File: config.mk
export PLATFORM = asap7
export DESIGN_NAME = cpu_ctrl_flat
export DESIGN_NICKNAME = d
export VERILOG_FILES = /design/src/rtl/cpu_ctrl_if.sv /design/src/rtl/cpu_ctrl.sv /design/src/flat_wrapper.sv
export SDC_FILE = /design/constraint.sdc
export NUM_CORES = 1
export LEC_CHECK = 0
export BUFFER_PORTS_ARGS = -buffer_cell BUFx2_ASAP7_75t_R
export CAP_MARGIN = 15
export CORE_UTILIZATION = 40
export CORNER = WC
export DETAILED_ROUTE_END_ITERATION = 7
export GPL_ROUTABILITY_DRIVEN = 0
export PLACE_DENSITY_LB_ADDON = 0.25
export SLEW_MARGIN = 20
export SYNTH_ARGS = -nofsm -noshare
export SYNTH_HDL_FRONTEND = slang
export SYNTH_SLANG_ARGS = --single-unit
export TNS_END_PERCENT = 5
File: constraint.sdc
# times in ps, capacitances in fF
create_clock -name clk -period 330 [get_ports clk]
set_input_delay 66 -clock clk [delete_from_list [all_inputs] [get_ports clk]]
set_output_delay 66 -clock clk [all_outputs]
set_load 5 [all_outputs]
File: src/rtl/cpu_ctrl_if.sv
// Control-side bundle for cpu_ctrl: run/IR/flag/memory inputs and datapath/memory strobes.
// The illegal strobe exists only when CTRL_TRAP_EN is defined.
interface cpu_ctrl_if;
  logic       run;
  logic [3:0] opcode;
  logic [3:0] imed_reg;
  logic       zero_flag;
  logic       mem_ack;
  logic       mem_req;
  logic       mem_we;
  logic       load_ir;
  logic       pc_inc;
  logic       pc_load;
  logic [2:0] alu_op;
  logic       alu_src;
  logic       acc_we;
  logic       busy;
  logic       halted;
`ifdef CTRL_TRAP_EN
  logic       illegal;
`endif

  modport master (
`ifdef CTRL_TRAP_EN
    output illegal,
`endif
    input  run, opcode, imed_reg, zero_flag, mem_ack,
    output mem_req, mem_we, load_ir, pc_inc, pc_load, alu_op, alu_src, acc_we, busy, halted
  );

  modport slave (
`ifdef CTRL_TRAP_EN
    input  illegal,
`endif
    output run, opcode, imed_reg, zero_flag, mem_ack,
    input  mem_req, mem_we, load_ir, pc_inc, pc_load, alu_op, alu_src, acc_we, busy, halted
  );
endinterface

File: src/rtl/cpu_ctrl.sv
// Multi-cycle control FSM for the 8-bit core: fetch, decode, execute and memory sequencing.
// Optional CTRL_TRAP_EN builds a TRAP state that catches reserved opcodes C-E.
module cpu_ctrl (
  input logic       clk,
  input logic       rst,
  cpu_ctrl_if.master bus
);

  localparam logic [3:0] OpNop = 4'h0;
  localparam logic [3:0] OpLdi = 4'h1;
  localparam logic [3:0] OpAdd = 4'h2;
  localparam logic [3:0] OpSub = 4'h3;
  localparam logic [3:0] OpAnd = 4'h4;
  localparam logic [3:0] OpOr  = 4'h5;
  localparam logic [3:0] OpXor = 4'h6;
  localparam logic [3:0] OpMov = 4'h7;
  localparam logic [3:0] OpLd  = 4'h8;
  localparam logic [3:0] OpSt  = 4'h9;
  localparam logic [3:0] OpJmp = 4'hA;
  localparam logic [3:0] OpJz  = 4'hB;
  localparam logic [3:0] OpHlt = 4'hF;

  typedef enum logic [2:0] {
    StIdle,
    StFetch,
    StDecode,
    StExec,
    StMem,
`ifdef CTRL_TRAP_EN
    StTrap,
`endif
    StHalt
  } state_e;

  state_e state_q, state_d;

  logic       mem_req, mem_we, load_ir, pc_inc, pc_load;
  logic [2:0] alu_op;
  logic       alu_src, acc_we, busy, halted;
  logic       illegal;

  always_ff @(posedge clk) begin
    if (rst) begin
      state_q <= StIdle;
    end else begin
      state_q <= state_d;
    end
  end

  always_comb begin
    state_d = state_q;
    mem_req = 1'b0;
    mem_we  = 1'b0;
    load_ir = 1'b0;
    pc_inc  = 1'b0;
    pc_load = 1'b0;
    alu_op  = 3'd0;
    alu_src = 1'b0;
    acc_we  = 1'b0;
    busy    = 1'b0;
    halted  = 1'b0;
    illegal = 1'b0;
    unique case (state_q)
      StIdle: begin
        if (bus.run) state_d = StFetch;
      end
      StFetch: begin
        busy    = 1'b1;
        mem_req = 1'b1;
        if (bus.mem_ack) begin
          load_ir = 1'b1;
          pc_inc  = 1'b1;
          state_d = StDecode;
        end
      end
      StDecode: begin
        // IR contents only become valid here, so no strobes this cycle.
        busy = 1'b1;
        case (bus.opcode)
          OpHlt:       state_d = StHalt;
          OpLd, OpSt:  state_d = StMem;
`ifdef CTRL_TRAP_EN
          4'hC, 4'hD, 4'hE: state_d = StTrap;
`endif
          default:     state_d = StExec;
        endcase
      end
      StExec: begin
        busy = 1'b1;
        case (bus.opcode)
          OpLdi: begin
            alu_src = 1'b1;
            acc_we  = 1'b1;
          end
          OpMov: acc_we = 1'b1;
          OpAdd, OpSub, OpAnd, OpOr, OpXor: begin
            alu_op = 3'(bus.opcode - 4'd1);
            acc_we = 1'b1;
          end
          OpJmp:   pc_load = 1'b1;
          OpJz:    pc_load = bus.zero_flag;
          default: ;
        endcase
        state_d = bus.run ? StFetch : StIdle;
      end
      StMem: begin
        busy    = 1'b1;
        mem_req = 1'b1;
        mem_we  = (bus.opcode == OpSt);
        if (bus.mem_ack) begin
          acc_we  = (bus.opcode == OpLd);
          state_d = bus.run ? StFetch : StIdle;
        end
      end
      StHalt: begin
        halted = 1'b1;
      end
`ifdef CTRL_TRAP_EN
      StTrap: begin
        halted  = 1'b1;
        illegal = 1'b1;
      end
`endif
      default: state_d = StIdle;
    endcase
  end

  assign bus.mem_req = mem_req;
  assign bus.mem_we  = mem_we;
  assign bus.load_ir = load_ir;
  assign bus.pc_inc  = pc_inc;
  assign bus.pc_load = pc_load;
  assign bus.alu_op  = alu_op;
  assign bus.alu_src = alu_src;
  assign bus.acc_we  = acc_we;
  assign bus.busy    = busy;
  assign bus.halted  = halted;
`ifdef CTRL_TRAP_EN
  assign bus.illegal = illegal;
`else
  logic unused_illegal;
  assign unused_illegal = illegal ^ ^bus.imed_reg ^ OpNop[0];
`endif

endmodule

File: src/flat_wrapper.sv
// flat-port wrapper written by rule: the top's interface ports become plain ports
module cpu_ctrl_flat 
  (clk, rst, bus_run, bus_opcode, bus_imed_reg, bus_zero_flag, bus_mem_ack, bus_mem_req, bus_mem_we, bus_load_ir, bus_pc_inc, bus_pc_load, bus_alu_op, bus_alu_src, bus_acc_we, bus_busy, bus_halted);
  cpu_ctrl_if bus_i ();
  input logic clk;
  input logic rst;
  input wire logic [$bits(bus_i.run)-1:0] bus_run;
  input wire logic [$bits(bus_i.opcode)-1:0] bus_opcode;
  input wire logic [$bits(bus_i.imed_reg)-1:0] bus_imed_reg;
  input wire logic [$bits(bus_i.zero_flag)-1:0] bus_zero_flag;
  input wire logic [$bits(bus_i.mem_ack)-1:0] bus_mem_ack;
  output wire logic [$bits(bus_i.mem_req)-1:0] bus_mem_req;
  output wire logic [$bits(bus_i.mem_we)-1:0] bus_mem_we;
  output wire logic [$bits(bus_i.load_ir)-1:0] bus_load_ir;
  output wire logic [$bits(bus_i.pc_inc)-1:0] bus_pc_inc;
  output wire logic [$bits(bus_i.pc_load)-1:0] bus_pc_load;
  output wire logic [$bits(bus_i.alu_op)-1:0] bus_alu_op;
  output wire logic [$bits(bus_i.alu_src)-1:0] bus_alu_src;
  output wire logic [$bits(bus_i.acc_we)-1:0] bus_acc_we;
  output wire logic [$bits(bus_i.busy)-1:0] bus_busy;
  output wire logic [$bits(bus_i.halted)-1:0] bus_halted;
  assign bus_i.run = bus_run;
  assign bus_i.opcode = bus_opcode;
  assign bus_i.imed_reg = bus_imed_reg;
  assign bus_i.zero_flag = bus_zero_flag;
  assign bus_i.mem_ack = bus_mem_ack;
  assign bus_mem_req = bus_i.mem_req;
  assign bus_mem_we = bus_i.mem_we;
  assign bus_load_ir = bus_i.load_ir;
  assign bus_pc_inc = bus_i.pc_inc;
  assign bus_pc_load = bus_i.pc_load;
  assign bus_alu_op = bus_i.alu_op;
  assign bus_alu_src = bus_i.alu_src;
  assign bus_acc_we = bus_i.acc_we;
  assign bus_busy = bus_i.busy;
  assign bus_halted = bus_i.halted;
  cpu_ctrl u_core (.clk(clk), .rst(rst), .bus(bus_i));
endmodule
# == Word-level counts from Yosys, hierarchy flattened ==
# Cells that the tools add are included.
# word_totals
output_inout_bits,12
regBits,3
inputBits,13
wordCells,51
# op_classes
n_reduce_logical,7
bitwise,1
n_eq_ne,20
add_sub_neg,1
n_mux,21
# op_table
cell,count
"equality test 4 bit, second input constant",5
case mux 3 bit (6 select lines),1
"equality test 4 x 3 -> 1 bit, second input constant",4
2-to-1 mux 3 bit,5
2-to-1 mux 1 bit,12
"equality test 4 x 2 -> 1 bit, second input constant",2
OR reduction 7 bit,1
"equality test 3 x 2 -> 1 bit, second input constant",2
"equality test 3 bit, second input constant",2
"!= test 2 bit, second input constant",3
case mux 3 bit (2 select lines),1
OR reduction 5 bit,1
"equality test 4 x 1 -> 1 bit, second input constant",1
case mux 1 bit (2 select lines),2
AND reduction 4 bit,1
OR reduction 2 bit,2
OR reduction 4 bit,1
"equality test 3 x 1 -> 1 bit, second input constant",1
logical NOT 3 bit,1
"subtractor 3 x 1 -> 3 bit, second input constant",1
NOT 1 bit,1

# == Logic depth before layout (Yosys ltp) ==
# Gate-level depths: netlist (run 1).
# depth
word_depth,4
depth_mapped,6
depth_no_buf,4

# == Least setup slack after synthesis (run 1) ==
# No wires, ideal clock.
# synth_timing
path_type,reg2out
from,register u_core.state_q[2]
to,output bus_acc_we
setup_slack_ps,-17.7
arrival_ps,281.7
t_required_ps,264.0
path_buffers,2
stages_incl_launch_ff,7
path_cell_list,DFFHQNx1 -> BUFx6f -> INVx5 -> OR3x1 -> NOR2x1 -> AO32x1 -> BUFx2
# synth_via
elab_chain_len,2
word_cells_on_any_way,3
classes_between,eq/ne (2); mux (1)
# synth_rtl
element,line,source
from (decl),cpu_ctrl.sv:35,"state_e state_q, state_d;"
from (signal assigned),cpu_ctrl.sv:44,state_q <= StIdle;
from (signal assigned),cpu_ctrl.sv:46,state_q <= state_d;
equality test 3 bit or equality test 3 x 2 -> 1 bit (tied branches),cpu_ctrl.sv:63,unique case (state_q)
case mux 1 bit (2 select lines) *,cpu_ctrl.sv:63,
to (decl),flat_wrapper.sv:19,output wire logic [$bits(bus_i.acc_we)-1:0] bus_acc_we;
# Every way passes the cells marked *; elsewhere a longest branch is shown, timed or not.

# == Worst setup path in the final report (run 1) ==
# Ends and elaborated chain as after synthesis.

==> reports/results.md, run 1 <==
| Stage | Item | This run |
| --- | --- | --- |
| run status | Run status | complete, but fails checks |
| run status | Violations in the final reports | setup timing |
| timing | Final period util | 1.19 |
| worst setup path | Data required time of the worst path | 264 ps |
| power | Standby leakage power | 0.159 uW |
| detailed routing | Number of vias after detailed routing | 662 |
| worst setup path | Worst Path Class, Setup | register to primary output |
| worst setup path | Launch instance of the worst register-to-register path | u_core.state_q[1] |
| logic synthesis | Netlist cell types | 25 |
| final layout | Number of antenna diodes | 0 |
| logic synthesis | Yosys warnings | 1 |
| timing | Setup repair after global routing missed its margin | true |
| logic synthesis | Post-Syn Nets | 77 |
| logic synthesis | Netlist Area Pre-Place | 6.96 um2 |
| clock network | Count of clock tree sinks | 3 |
| final layout | Net total in the final layout | 106 |
| hold path | Hold-critical path endpoint | u_core.state_q[0] |
| logic synthesis | Sequential share of the synthesized area | 0.126 |
| clock network | Clock slew at reported path FFs | 14 ps |
| logic synthesis | Synthesized instance count | 64 |
| timing | Time the final worst path needs with I/O delays and setup | 392 ps |
| final layout | Area added between synthesis and finish | 45.7% |
| timing | Setup WS post-layout | -62.4 ps |
| clock network | Clock tree from TritonCTS | done |
| floorplanning | Count of standard-cell rows | 15 |
| detailed routing | Number of remaining DRC errors | 0 |
| logic synthesis | Register bit total from synthesis | 3 |
| timing | Worst clock skew | 1.70 ps |
| timing | Maximum clock frequency | 2550 MHz |
| floorplanning | Area of the placeable core | 16.6 um2 |
| final layout | Design area | 10.1 um2 |
| detailed routing | Average routed wire per standard cell | 1.20 um |
| worst setup path | Depth of the most critical reg-to-reg path | 6 |
| global route | First-pass GRT wire length | 239 um |
| clock network | Clock buffer depth | 2 |
| worst setup path | Worst path arrival time | 326 ps |
| clock network | Clock latency of the later-clocked register in the worst-skew pair | 50 ps |
| detailed routing | Detailed router's first-iteration violation count | 11 |
| floorplanning | Die Span X | 6.17 um |
| final layout | Top library cells by usage in the layout, fill and taps aside | BUFx2_ASAP7_75t_R (20), AND3x1_ASAP7_75t_R (10), BUFx3_ASAP7_75t_R (10) |
| worst setup path | Endpoint type of the worst setup path | primary output |
| final layout | Non-filler cells in the finished layout | 122 |
| worst setup path | Kind of start point of the critical path | register |
| worst setup path | Register-to-Register Setup Slack | 32 ps |
| logic synthesis | Average footprint of a synthesized cell | 0.109 um2 |
| timing | Slew margin rel. | 0.792 |
| clock network | Cts hold-fix bufs | 0 |
| clock network | Number of buffers added by the clock tree synthesis step | 3 |
| power | Worst vdd rail ir drop | 1.13 mV |
| flow run | Max Cap Violations | 0 |
| hold path | HP Start | rst |
| place | Post-detailed-placement half-perimeter wirelength | 118 um |
| final layout | Fraction of layout instances using a drive strength above 1 | 0.576 |
| detailed routing | Post-DRT Antenna Nets | 0 |
| global route | Tot GR Track Use | 0.0516 |
| final layout | Leading cell type in the layout, fill and taps excluded | BUFx2_ASAP7_75t_R |
| timing | Total of endpoints with negative setup slack in the final report | 12 |
| final layout | Regs by FF count | u_core.state_q (3) |
| clock network | Clock H-tree levels | 1 |
| floorplanning | Top Ports | 25 |
| global route | Vias in the first global route | 679 |
| hold path | Type of the tightest min-delay check | input pin to register |
| place | Cells after DPL | 118 |
| hold path | Instance count along the most critical hold path | 2 |
| detailed routing | DRT Pass-1 Iters | 2 |
| place | Placement Cell Area | 9.46 um2 |
| worst setup path | Capturing point of the worst reg2reg path | u_core.state_q[0] |
| worst setup path | Crit-path max FO | 5 |
| power | Power density normalized to cell area | 4460 nW/um2 |
| floorplanning | Initial Util | 0.418 |
| timing | Final number of max-transition violations | 0 |
| detailed routing | Final wirelength | 146 um |
| timing | Count of endpoints failing hold in the final timing report | 0 |
| place | Number of buffer cells added on primary ports | 20 |
| final layout | Register ranked first by flip-flop count | u_core.state_q |
| timing | Transition time at the pin with the least slew margin | 66.7 ps |
| floorplanning | Die area | 38.1 um2 |
| global route | Pin count of the biggest net entering global routing | 10 |
| final layout | Flip-flop count of the largest register, all copies and words added | 3 |
| floorplanning | Floorplan die height | 6.17 um |
| detailed routing | Average vias per placed instance | 5.43 |
| global route | Grt ovf | 0 |
| clock network | Root buf cell | BUFx2_ASAP7_75t_R |
worst max-delay path by stage:
| stage | startpoint | to | slack (ps) | depth (start not counted) |
|---|---|---|---|---|
| floorplan | u_core.state_q[2] | bus_acc_we | -13 | 6 |
| global placement | u_core.state_q[2] | bus_alu_op[0] | -15 | 5 |
| detailed placement | u_core.state_q[2] | bus_alu_op[0] | -16 | 5 |
| CTS | u_core.state_q[2] | bus_alu_op[2] | -64 | 5 |
| global route | u_core.state_q[2] | bus_acc_we | -76 | 5 |
| finish | u_core.state_q[2] | bus_acc_we | -62 | 5 |
logic make-up (layout without fill, tap and decap cells):
logic type | after synthesis | after routing | share of synthesized area
AO/OA/AOI/OAI | 13 | 13 | 0.226
AND/OR/NAND/NOR | 27 | 27 | 0.365
XOR/XNOR | 3 | 3 | 0.0692
flip-flops | 3 | 3 | 0.126
buffers and inverters | 18 | 46 | 0.214
cell usage after synthesis (all sizes together):
master | n | area share
AND3 | 10 | 0.13
BUF | 9 | 0.15
INV | 9 | 0.067
AND2 | 5 | 0.063
AND4 | 3 | 0.044
AO21 | 3 | 0.038
AOI211 | 3 | 0.075
DFFHQN | 3 | 0.13
OA211 | 3 | 0.050
NAND2 | 2 | 0.025
NOR2 | 2 | 0.025
OA21 | 2 | 0.029
OR3 | 2 | 0.025
XOR2 | 2 | 0.046
AND5 | 1 | 0.017
AO32 | 1 | 0.017
NOR3 | 1 | 0.023
OAI21 | 1 | 0.017
OR4 | 1 | 0.017
XNOR2 | 1 | 0.023
layout make-up:
class                   count  area, um2
clock buffers               4      0.292
flip-flops and latches      3      0.875
well taps                  30      0.875
inverters                   9      0.467
repair buffers             33       3.03
fillers                   109       6.49
multi-input cells          43       4.59
repair_timing:
item / CTS / global route
pin swaps: 4 / 1
gates resized for setup: 19 / 0
endpoints found under the setup margin: 12 / 12
setup buffers: 0 / 0
endpoints found under the hold margin: 0 / 0
per-layer routing:
metal  vias to the layer above  GRT usage  routed length (um)
M7                           -          0                   0
M6                           0          0                   0
M5                           0     0.0360                  11
M4                          15     0.0246                  12
M3                          29     0.0981                  70
M2                         344     0.0965                  52
M1                         274          -                   -
report_power, final:
group	switching, uW	internal (uW)
Clock	4.28	9.40
Combinational	10.9	10.6
Sequential	0.401	9.41
Total	15.6	29.4
metrics by stage:
step                      hold slack, ps  utilization  setup slack [ps]  setup TNS [ps]  total power [uW]
after detailed placement            86.0        0.569             -16.0           -74.7              31.4
after floorplan                     59.0            -             -13.3           -56.7              25.7
after global routing                31.5        0.610             -76.2            -697              47.0
after global placement              85.3        0.569             -14.9           -70.4              31.2
final                               32.1        0.610             -62.4            -571              45.2
after CTS                           31.4        0.610             -63.6            -578              45.4
worst max-delay path: stages (launching register included):
cell                  delay (ps)
DFFHQNx1_ASAP7_75t_R          96
INVx5_ASAP7_75t_R             16
OR3x1_ASAP7_75t_R             50
NOR2x1_ASAP7_75t_R            33
AO32x1_ASAP7_75t_R            44
BUFx3_ASAP7_75t_R             37
No activity file was read; power rests on OpenSTA's default activity.
==> inputs of run 2 (changes only) <==
Settings changed: CTS_BUF_LIST set to BUFx4_ASAP7_75t_R BUFx8_ASAP7_75t_R, CTS_CLUSTER_DIAMETER set to 30.
==> reports/results.md, run 2 (synthesis gave the netlist of run 1 again) <==
| Stage | Item | This run |
| --- | --- | --- |
| run status | Run status | complete, but fails checks |
| run status | Violations in the final reports | setup timing |
| clock network | Clock buffer depth | 2 |
| power | Power density normalized to cell area | 5130 nW/um2 |
| global route | Tot GR Track Use | 0.0514 |
| final layout | Regs by FF count | u_core.state_q (3) |
| worst setup path | Crit-path max FO | 5 |
| power | Standby leakage power | 0.161 uW |
| worst setup path | Kind of start point of the critical path | register |
| final layout | Area added between synthesis and finish | 47.4% |
| timing | Hold Worst Slack | 18.7 ps |
| detailed routing | Average routed wire per standard cell | 1.20 um |
| worst setup path | Data required time of the worst path | 264 ps |
| global route | Vias in the first global route | 685 |
| final layout | Net total in the final layout | 106 |
| detailed routing | M2 layer wirelength in the final routing | 52 um |
| global route | Grt ovf | 0 |
| worst setup path | Cell family with most CP delay | flip-flops |
| floorplanning | Initial Util | 0.418 |
| clock network | Count of clock tree sinks | 3 |
| detailed routing | DRT Pass-1 Iters | 2 |
| floorplanning | Die Span X | 6.17 um |
| floorplanning | Count of standard-cell rows | 15 |
| clock network | Clock H-tree levels | 1 |
| clock network | Number of buffers added by the clock tree synthesis step | 3 |
| worst setup path | Critical path cell sequence | INVx5 > OR3x1 > NOR2x1 > AO32x1 > BUFx3 |
| clock network | Number of setup buffers added after CTS | 0 |
| place | Placement Cell Area | 9.46 um2 |
| timing | Setup repair after global routing missed its margin | true |
| clock network | Clock latency of the later-clocked register in the worst-skew pair | 63 ps |
| final layout | Area of combinational cells with multiple inputs | 4.59 um2 |
| detailed routing | Average vias per placed instance | 5.44 |
| flow run | Max Cap Violations | 0 |
| worst setup path | Worst Path Class, Setup | register to primary output |
| timing | Slew margin rel. | 0.792 |
| timing | Final number of max-transition violations | 0 |
| final layout | Flip-flop count of the largest register, all copies and words added | 3 |
| detailed routing | Final wirelength | 147 um |
| detailed routing | Number of vias after detailed routing | 664 |
| final layout | Design area | 10.2 um2 |
| detailed routing | Post-DRT Antenna Nets | 0 |
| global route | First-pass GRT wire length | 241 um |
| timing | Total of endpoints with negative setup slack in the final report | 12 |
| floorplanning | Top Ports | 25 |
| floorplanning | Floorplan die height | 6.17 um |
| power | Worst vdd rail ir drop | 1.33 mV |
| detailed routing | Top routing layer used | M5 |
| clock network | Clock tree from TritonCTS | done |
| worst setup path | Worst path arrival time | 340 ps |
| place | Post-detailed-placement half-perimeter wirelength | 118 um |
| timing | Setup WS post-layout | -75.6 ps |
| floorplanning | Area of the placeable core | 16.6 um2 |
| final layout | Fill cell count | 109 |
| worst setup path | Endpoint type of the worst setup path | primary output |
| hold path | Type of the tightest min-delay check | input pin to register |
| timing | Count of endpoints failing hold in the final timing report | 0 |
| final layout | Number of antenna diodes | 0 |
| final layout | Top library cells by usage in the layout, fill and taps aside | BUFx2_ASAP7_75t_R (16), AND3x1_ASAP7_75t_R (10), BUFx3_ASAP7_75t_R (10) |
| final layout | Flip-flop and latch area | 0.875 um2 |
| final layout | Register ranked first by flip-flop count | u_core.state_q |
| timing | Worst clock skew | 0.897 ps |
| final layout | Leading cell type in the layout, fill and taps excluded | BUFx2_ASAP7_75t_R |
| worst setup path | Buf+Inv Stages, Crit Path | 2 |
| clock network | Clock slew at reported path FFs | 15 ps |
| detailed routing | Detailed-routed wire length on M4 | 11 um |
| worst setup path | Peak per-stage delay on the critical path | 96 ps |
| timing | Maximum clock frequency | 2470 MHz |
| timing | Transition time at the pin with the least slew margin | 66.7 ps |
| place | Number of buffer cells added on primary ports | 20 |
| detailed routing | Number of remaining DRC errors | 0 |
| timing | Time the final worst path needs with I/O delays and setup | 406 ps |
| detailed routing | Detailed router's first-iteration violation count | 8 |
| detailed routing | M3 WL post-DR | 70 um |
| floorplanning | Die area | 38.1 um2 |
| timing | Final period util | 1.23 |
| global route | Pin count of the biggest net entering global routing | 10 |
| clock network | Root buf cell | BUFx4_ASAP7_75t_R |
| final layout | Fraction of layout instances using a drive strength above 1 | 0.576 |
| worst setup path | Slowest library cell on the worst path | DFFHQNx1_ASAP7_75t_R |
==> run 2: cell count changes in the layout (fill, tap and decap cells not counted) <==
cell / before / now
BUFx2_ASAP7_75t_R: 20 / 16
BUFx4_ASAP7_75t_R: 0 / 4
==> run 2: cell type report <==
| type | instances | area share |
|---|---|---|
| well taps | 30 | 0.0853 |
| flip-flops and latches | 3 | 0.0853 |
| clock buffers | 4 | 0.0398 |
| repair buffers | 33 | 0.296 |
| inverters | 9 | 0.0455 |
| multi-input cells | 43 | 0.448 |
==> run 2: power by group <==
group / switching [uW] / leakage, uW / internal, uW
Combinational: 10.9 / 0.147 / 10.6
Sequential: 0.405 / 0.00809 / 9.38
Clock: 4.30 / 0.00660 / 16.8
Total: 15.6 / 0.161 / 36.8
==> run 2: repair_timing <==
item                       4_1_cts  5_1_grt
resized for setup               19        0
pin swaps                        4        1
setup endpoints to repair       12       12
hold buffers                     0        0
==> run 2: per-stage QoR <==
stage	setup TNS (ps)	utilization	power, uW	std cells	setup slack [ps]
2_1_floorplan	-56.7	-	25.7	64	-13.3
3_3_place_gp	-70.4	0.569	31.2	118	-14.9
3_5_place_dp	-74.7	0.569	31.4	118	-16.0
4_1_cts	-734	0.617	52.8	122	-76.6
5_1_grt	-840	0.617	54.5	122	-88.1
6_report	-730	0.617	52.6	122	-75.6
==> run 2: worst paths after layout <==
| path | start | endpoint | slack (ps) | cells past startpoint |
|---|---|---|---|---|
| max reg2reg | u_core.state_q[1] | u_core.state_q[0] | 32 | 6 |
| max | u_core.state_q[2] | bus_acc_we | -76 | 5 |
| min | rst | u_core.state_q[0] | 19 | 2 |
| min reg2reg | u_core.state_q[1] | u_core.state_q[1] | 160 | 3 |
==> run 2: worst register-to-register path, stage by stage, from the launching register on <==
cell,delay [ps]
DFFHQNx1_ASAP7_75t_R,79
BUFx3_ASAP7_75t_R,43
BUFx2_ASAP7_75t_R,43
INVx1_ASAP7_75t_R,20
AND4x1_ASAP7_75t_R,49
AOI211x1_ASAP7_75t_R,19
AOI211x1_ASAP7_75t_R,25
==> run 2: routing by layer <==
metal | GRT usage | vias up
M7 | 0 | -
M6 | 0 | 0
M5 | 0.0360 | 0
M4 | 0.0211 | 16
M3 | 0.0981 | 26
M2 | 0.0986 | 348
M1 | - | 274
==> inputs of run 3 (changes only) <==
Clock period 330 ps to 380 ps, I/O delays scaled along.
==> reports/results.md, run 3 (synthesis gave the netlist of run 1 again) <==
| Stage | Item | This run |
| --- | --- | --- |
| worst setup path | Worst path arrival time | 340 ps |
| global route | Tot GR Track Use | 0.0480 |
| detailed routing | M3 WL post-DR | 60 um |
| detailed routing | DRT Pass-1 Iters | 2 |
| detailed routing | Detailed router's first-iteration violation count | 5 |
| final layout | Number of antenna diodes | 0 |
| worst setup path | Crit-path max FO | 5 |
| final layout | Flip-flop count of the largest register, all copies and words added | 3 |
| timing | Slew margin rel. | 0.787 |
| place | Setup Slack @ Placement | 24.9 ps |
| timing | Total of endpoints with negative setup slack in the final report | 11 |
| power | Total power | 43.9 uW |
| final layout | Top library cells by usage in the layout, fill and taps aside | BUFx2_ASAP7_75t_R (15), AND3x1_ASAP7_75t_R (10), BUFx3_ASAP7_75t_R (10) |
| final layout | Area added between synthesis and finish | 38.4% |
| final layout | Regs by FF count | u_core.state_q (3) |
| detailed routing | Top routing layer used | M5 |
| floorplanning | Count of standard-cell rows | 15 |
| global route | Grt ovf | 0 |
| final layout | Register ranked first by flip-flop count | u_core.state_q |
| timing | Count of endpoints failing hold in the final timing report | 0 |
| worst setup path | Peak per-stage delay on the critical path | 96 ps |
| timing | Final number of max-transition violations | 0 |
| worst setup path | Kind of start point of the critical path | register |
| hold path | Hold-critical path endpoint | u_core.state_q[0] |
| clock network | Clock tree from TritonCTS | done |
| final layout | Leading cell type in the layout, fill and taps excluded | BUFx2_ASAP7_75t_R |
| power | Standby leakage power | 0.145 uW |
| worst setup path | Register-to-Register Setup Slack | 89 ps |
| timing | Transition time at the pin with the least slew margin | 68.1 ps |
| hold path | Instance count along the most critical hold path | 2 |
| place | Number of buffer cells added on primary ports | 20 |
| clock network | Count of clock tree sinks | 3 |
| floorplanning | Initial Util | 0.418 |
| timing | Time the final worst path needs with I/O delays and setup | 416 ps |
| clock network | Clock buffer depth | 2 |
| worst setup path | Launch instance of the worst register-to-register path | u_core.state_q[0] |
| floorplanning | Area of the placeable core | 16.6 um2 |
| timing | Hold Worst Slack | 29.6 ps |
| timing | Worst clock skew | 1.43 ps |
| clock network | Clock latency of the later-clocked register in the worst-skew pair | 63 ps |
| clock network | Cts hold-fix bufs | 0 |
| worst setup path | Depth of the most critical reg-to-reg path | 5 |
| detailed routing | Final wirelength | 131 um |
| detailed routing | Average vias per placed instance | 5.21 |
| floorplanning | Die Span X | 6.17 um |
| hold path | HP Start | rst |
| place | Post-detailed-placement half-perimeter wirelength | 111 um |
| clock network | Root buf cell | BUFx4_ASAP7_75t_R |
| final layout | Design area | 9.62 um2 |
| final layout | Non-filler cells in the finished layout | 117 |
| clock network | Number of buffers added by the clock tree synthesis step | 3 |
| detailed routing | M2 layer wirelength in the final routing | 47 um |
| floorplanning | Top Ports | 25 |
| global route | First-pass GRT wire length | 225 um |
| timing | Final period util | 1.09 |
| clock network | Clock slew at reported path FFs | 15 ps |
| global route | Vias in the first global route | 586 |
| timing | Maximum clock frequency | 2400 MHz |
| worst setup path | Slowest library cell on the worst path | DFFHQNx1_ASAP7_75t_R |
| power | Worst vdd rail ir drop | 1.51 mV |
| worst setup path | Endpoint type of the worst setup path | primary output |
| detailed routing | Average routed wire per standard cell | 1.12 um |
| worst setup path | Data required time of the worst path | 304 ps |
| clock network | Clock H-tree levels | 1 |
| timing | Setup repair after global routing missed its margin | true |
| detailed routing | Number of vias after detailed routing | 609 |
| power | Power density normalized to cell area | 4560 nW/um2 |
| clock network | Number of setup buffers added after CTS | 0 |
| floorplanning | Floorplan die height | 6.17 um |
| final layout | Net total in the final layout | 101 |
| place | Cells after DPL | 113 |
| worst setup path | Worst Path Class, Setup | register to primary output |
| detailed routing | Number of remaining DRC errors | 0 |
| hold path | Type of the tightest min-delay check | input pin to register |
| detailed routing | Detailed-routed wire length on M4 | 18 um |
| run status | Violations in the final reports | setup timing |
| global route | Pin count of the biggest net entering global routing | 10 |
| place | Placement Cell Area | 8.88 um2 |
| run status | Run status | complete, but fails checks |
| floorplanning | Die area | 38.1 um2 |
| flow run | Max Cap Violations | 0 |
| worst setup path | Critical path cell sequence | INVx5 > OR3x1 > NOR2x1 > AO32x1 > BUFx3 |
| timing | Setup WS post-layout | -36.0 ps |
| worst setup path | Capturing point of the worst reg2reg path | u_core.state_q[0] |
| final layout | Fraction of layout instances using a drive strength above 1 | 0.552 |
| detailed routing | Post-DRT Antenna Nets | 0 |
==> run 3: changes by cell type in the layout (fill, tap and decap cells not counted), sizes merged <==
cell | previous run | this run
BUF | 37 | 32
==> run 3: how the worst max path moves through the flow <==
stage	from	endpoint	depth (start not counted)
floorplan	u_core.state_q[2]	bus_acc_we	6
global placement	u_core.state_q[2]	bus_alu_op[0]	5
detailed placement	u_core.state_q[2]	bus_alu_op[0]	5
CTS	u_core.state_q[2]	bus_acc_we	5
global route	u_core.state_q[2]	bus_acc_we	5
finish	u_core.state_q[2]	bus_acc_we	5
==> run 3: worst max-delay path: cells and delay by family (launching register included) <==
family	cells	cell delay (ps)
and+or+nand+nor	2	83
buffers and inverters	2	54
DFF	1	96
AOI/OAI and AO/OA	1	43
==> run 3: timing repair <==
| action | CTS | global route |
|---|---|---|
| resized for setup | 15 | 2 |
| pin swaps | 3 | 1 |
| endpoints found under the hold margin | 0 | 0 |
| setup endpoints to repair | 12 | 12 |
==> run 3: layout make-up <==
class	count	area [um2]
sequential	3	0.875
timing repair buffer	28	2.41
clock buffer	4	0.408
fill	106	7.00
tap	30	0.875
multi-input combinational	43	4.59
inverter	9	0.467
==> run 3: stage by stage <==
stage | util | TNS, ps
2_1_floorplan | - | 0
3_3_place_gp | 0.534 | 0
3_5_place_dp | 0.534 | 0
4_1_cts | 0.575 | -313
5_1_grt | 0.579 | -408
6_report | 0.579 | -295
==> run 3: routing by layer <==
layer / track usage / vias to the layer above
M6: 0 / 0
M1: - / 264
M5: 0.0180 / 0
M7: 0 / -
M3: 0.0830 / 32
M2: 0.0956 / 300
M4: 0.0422 / 13
==> run 3: report_power, final <==
group / internal [uW] / total [uW] / switching [uW]
Sequential: 8.15 / 8.79 / 0.637
Combinational: 7.90 / 16.7 / 8.63
Clock: 14.6 / 18.4 / 3.82
Total: 30.6 / 43.9 / 13.1
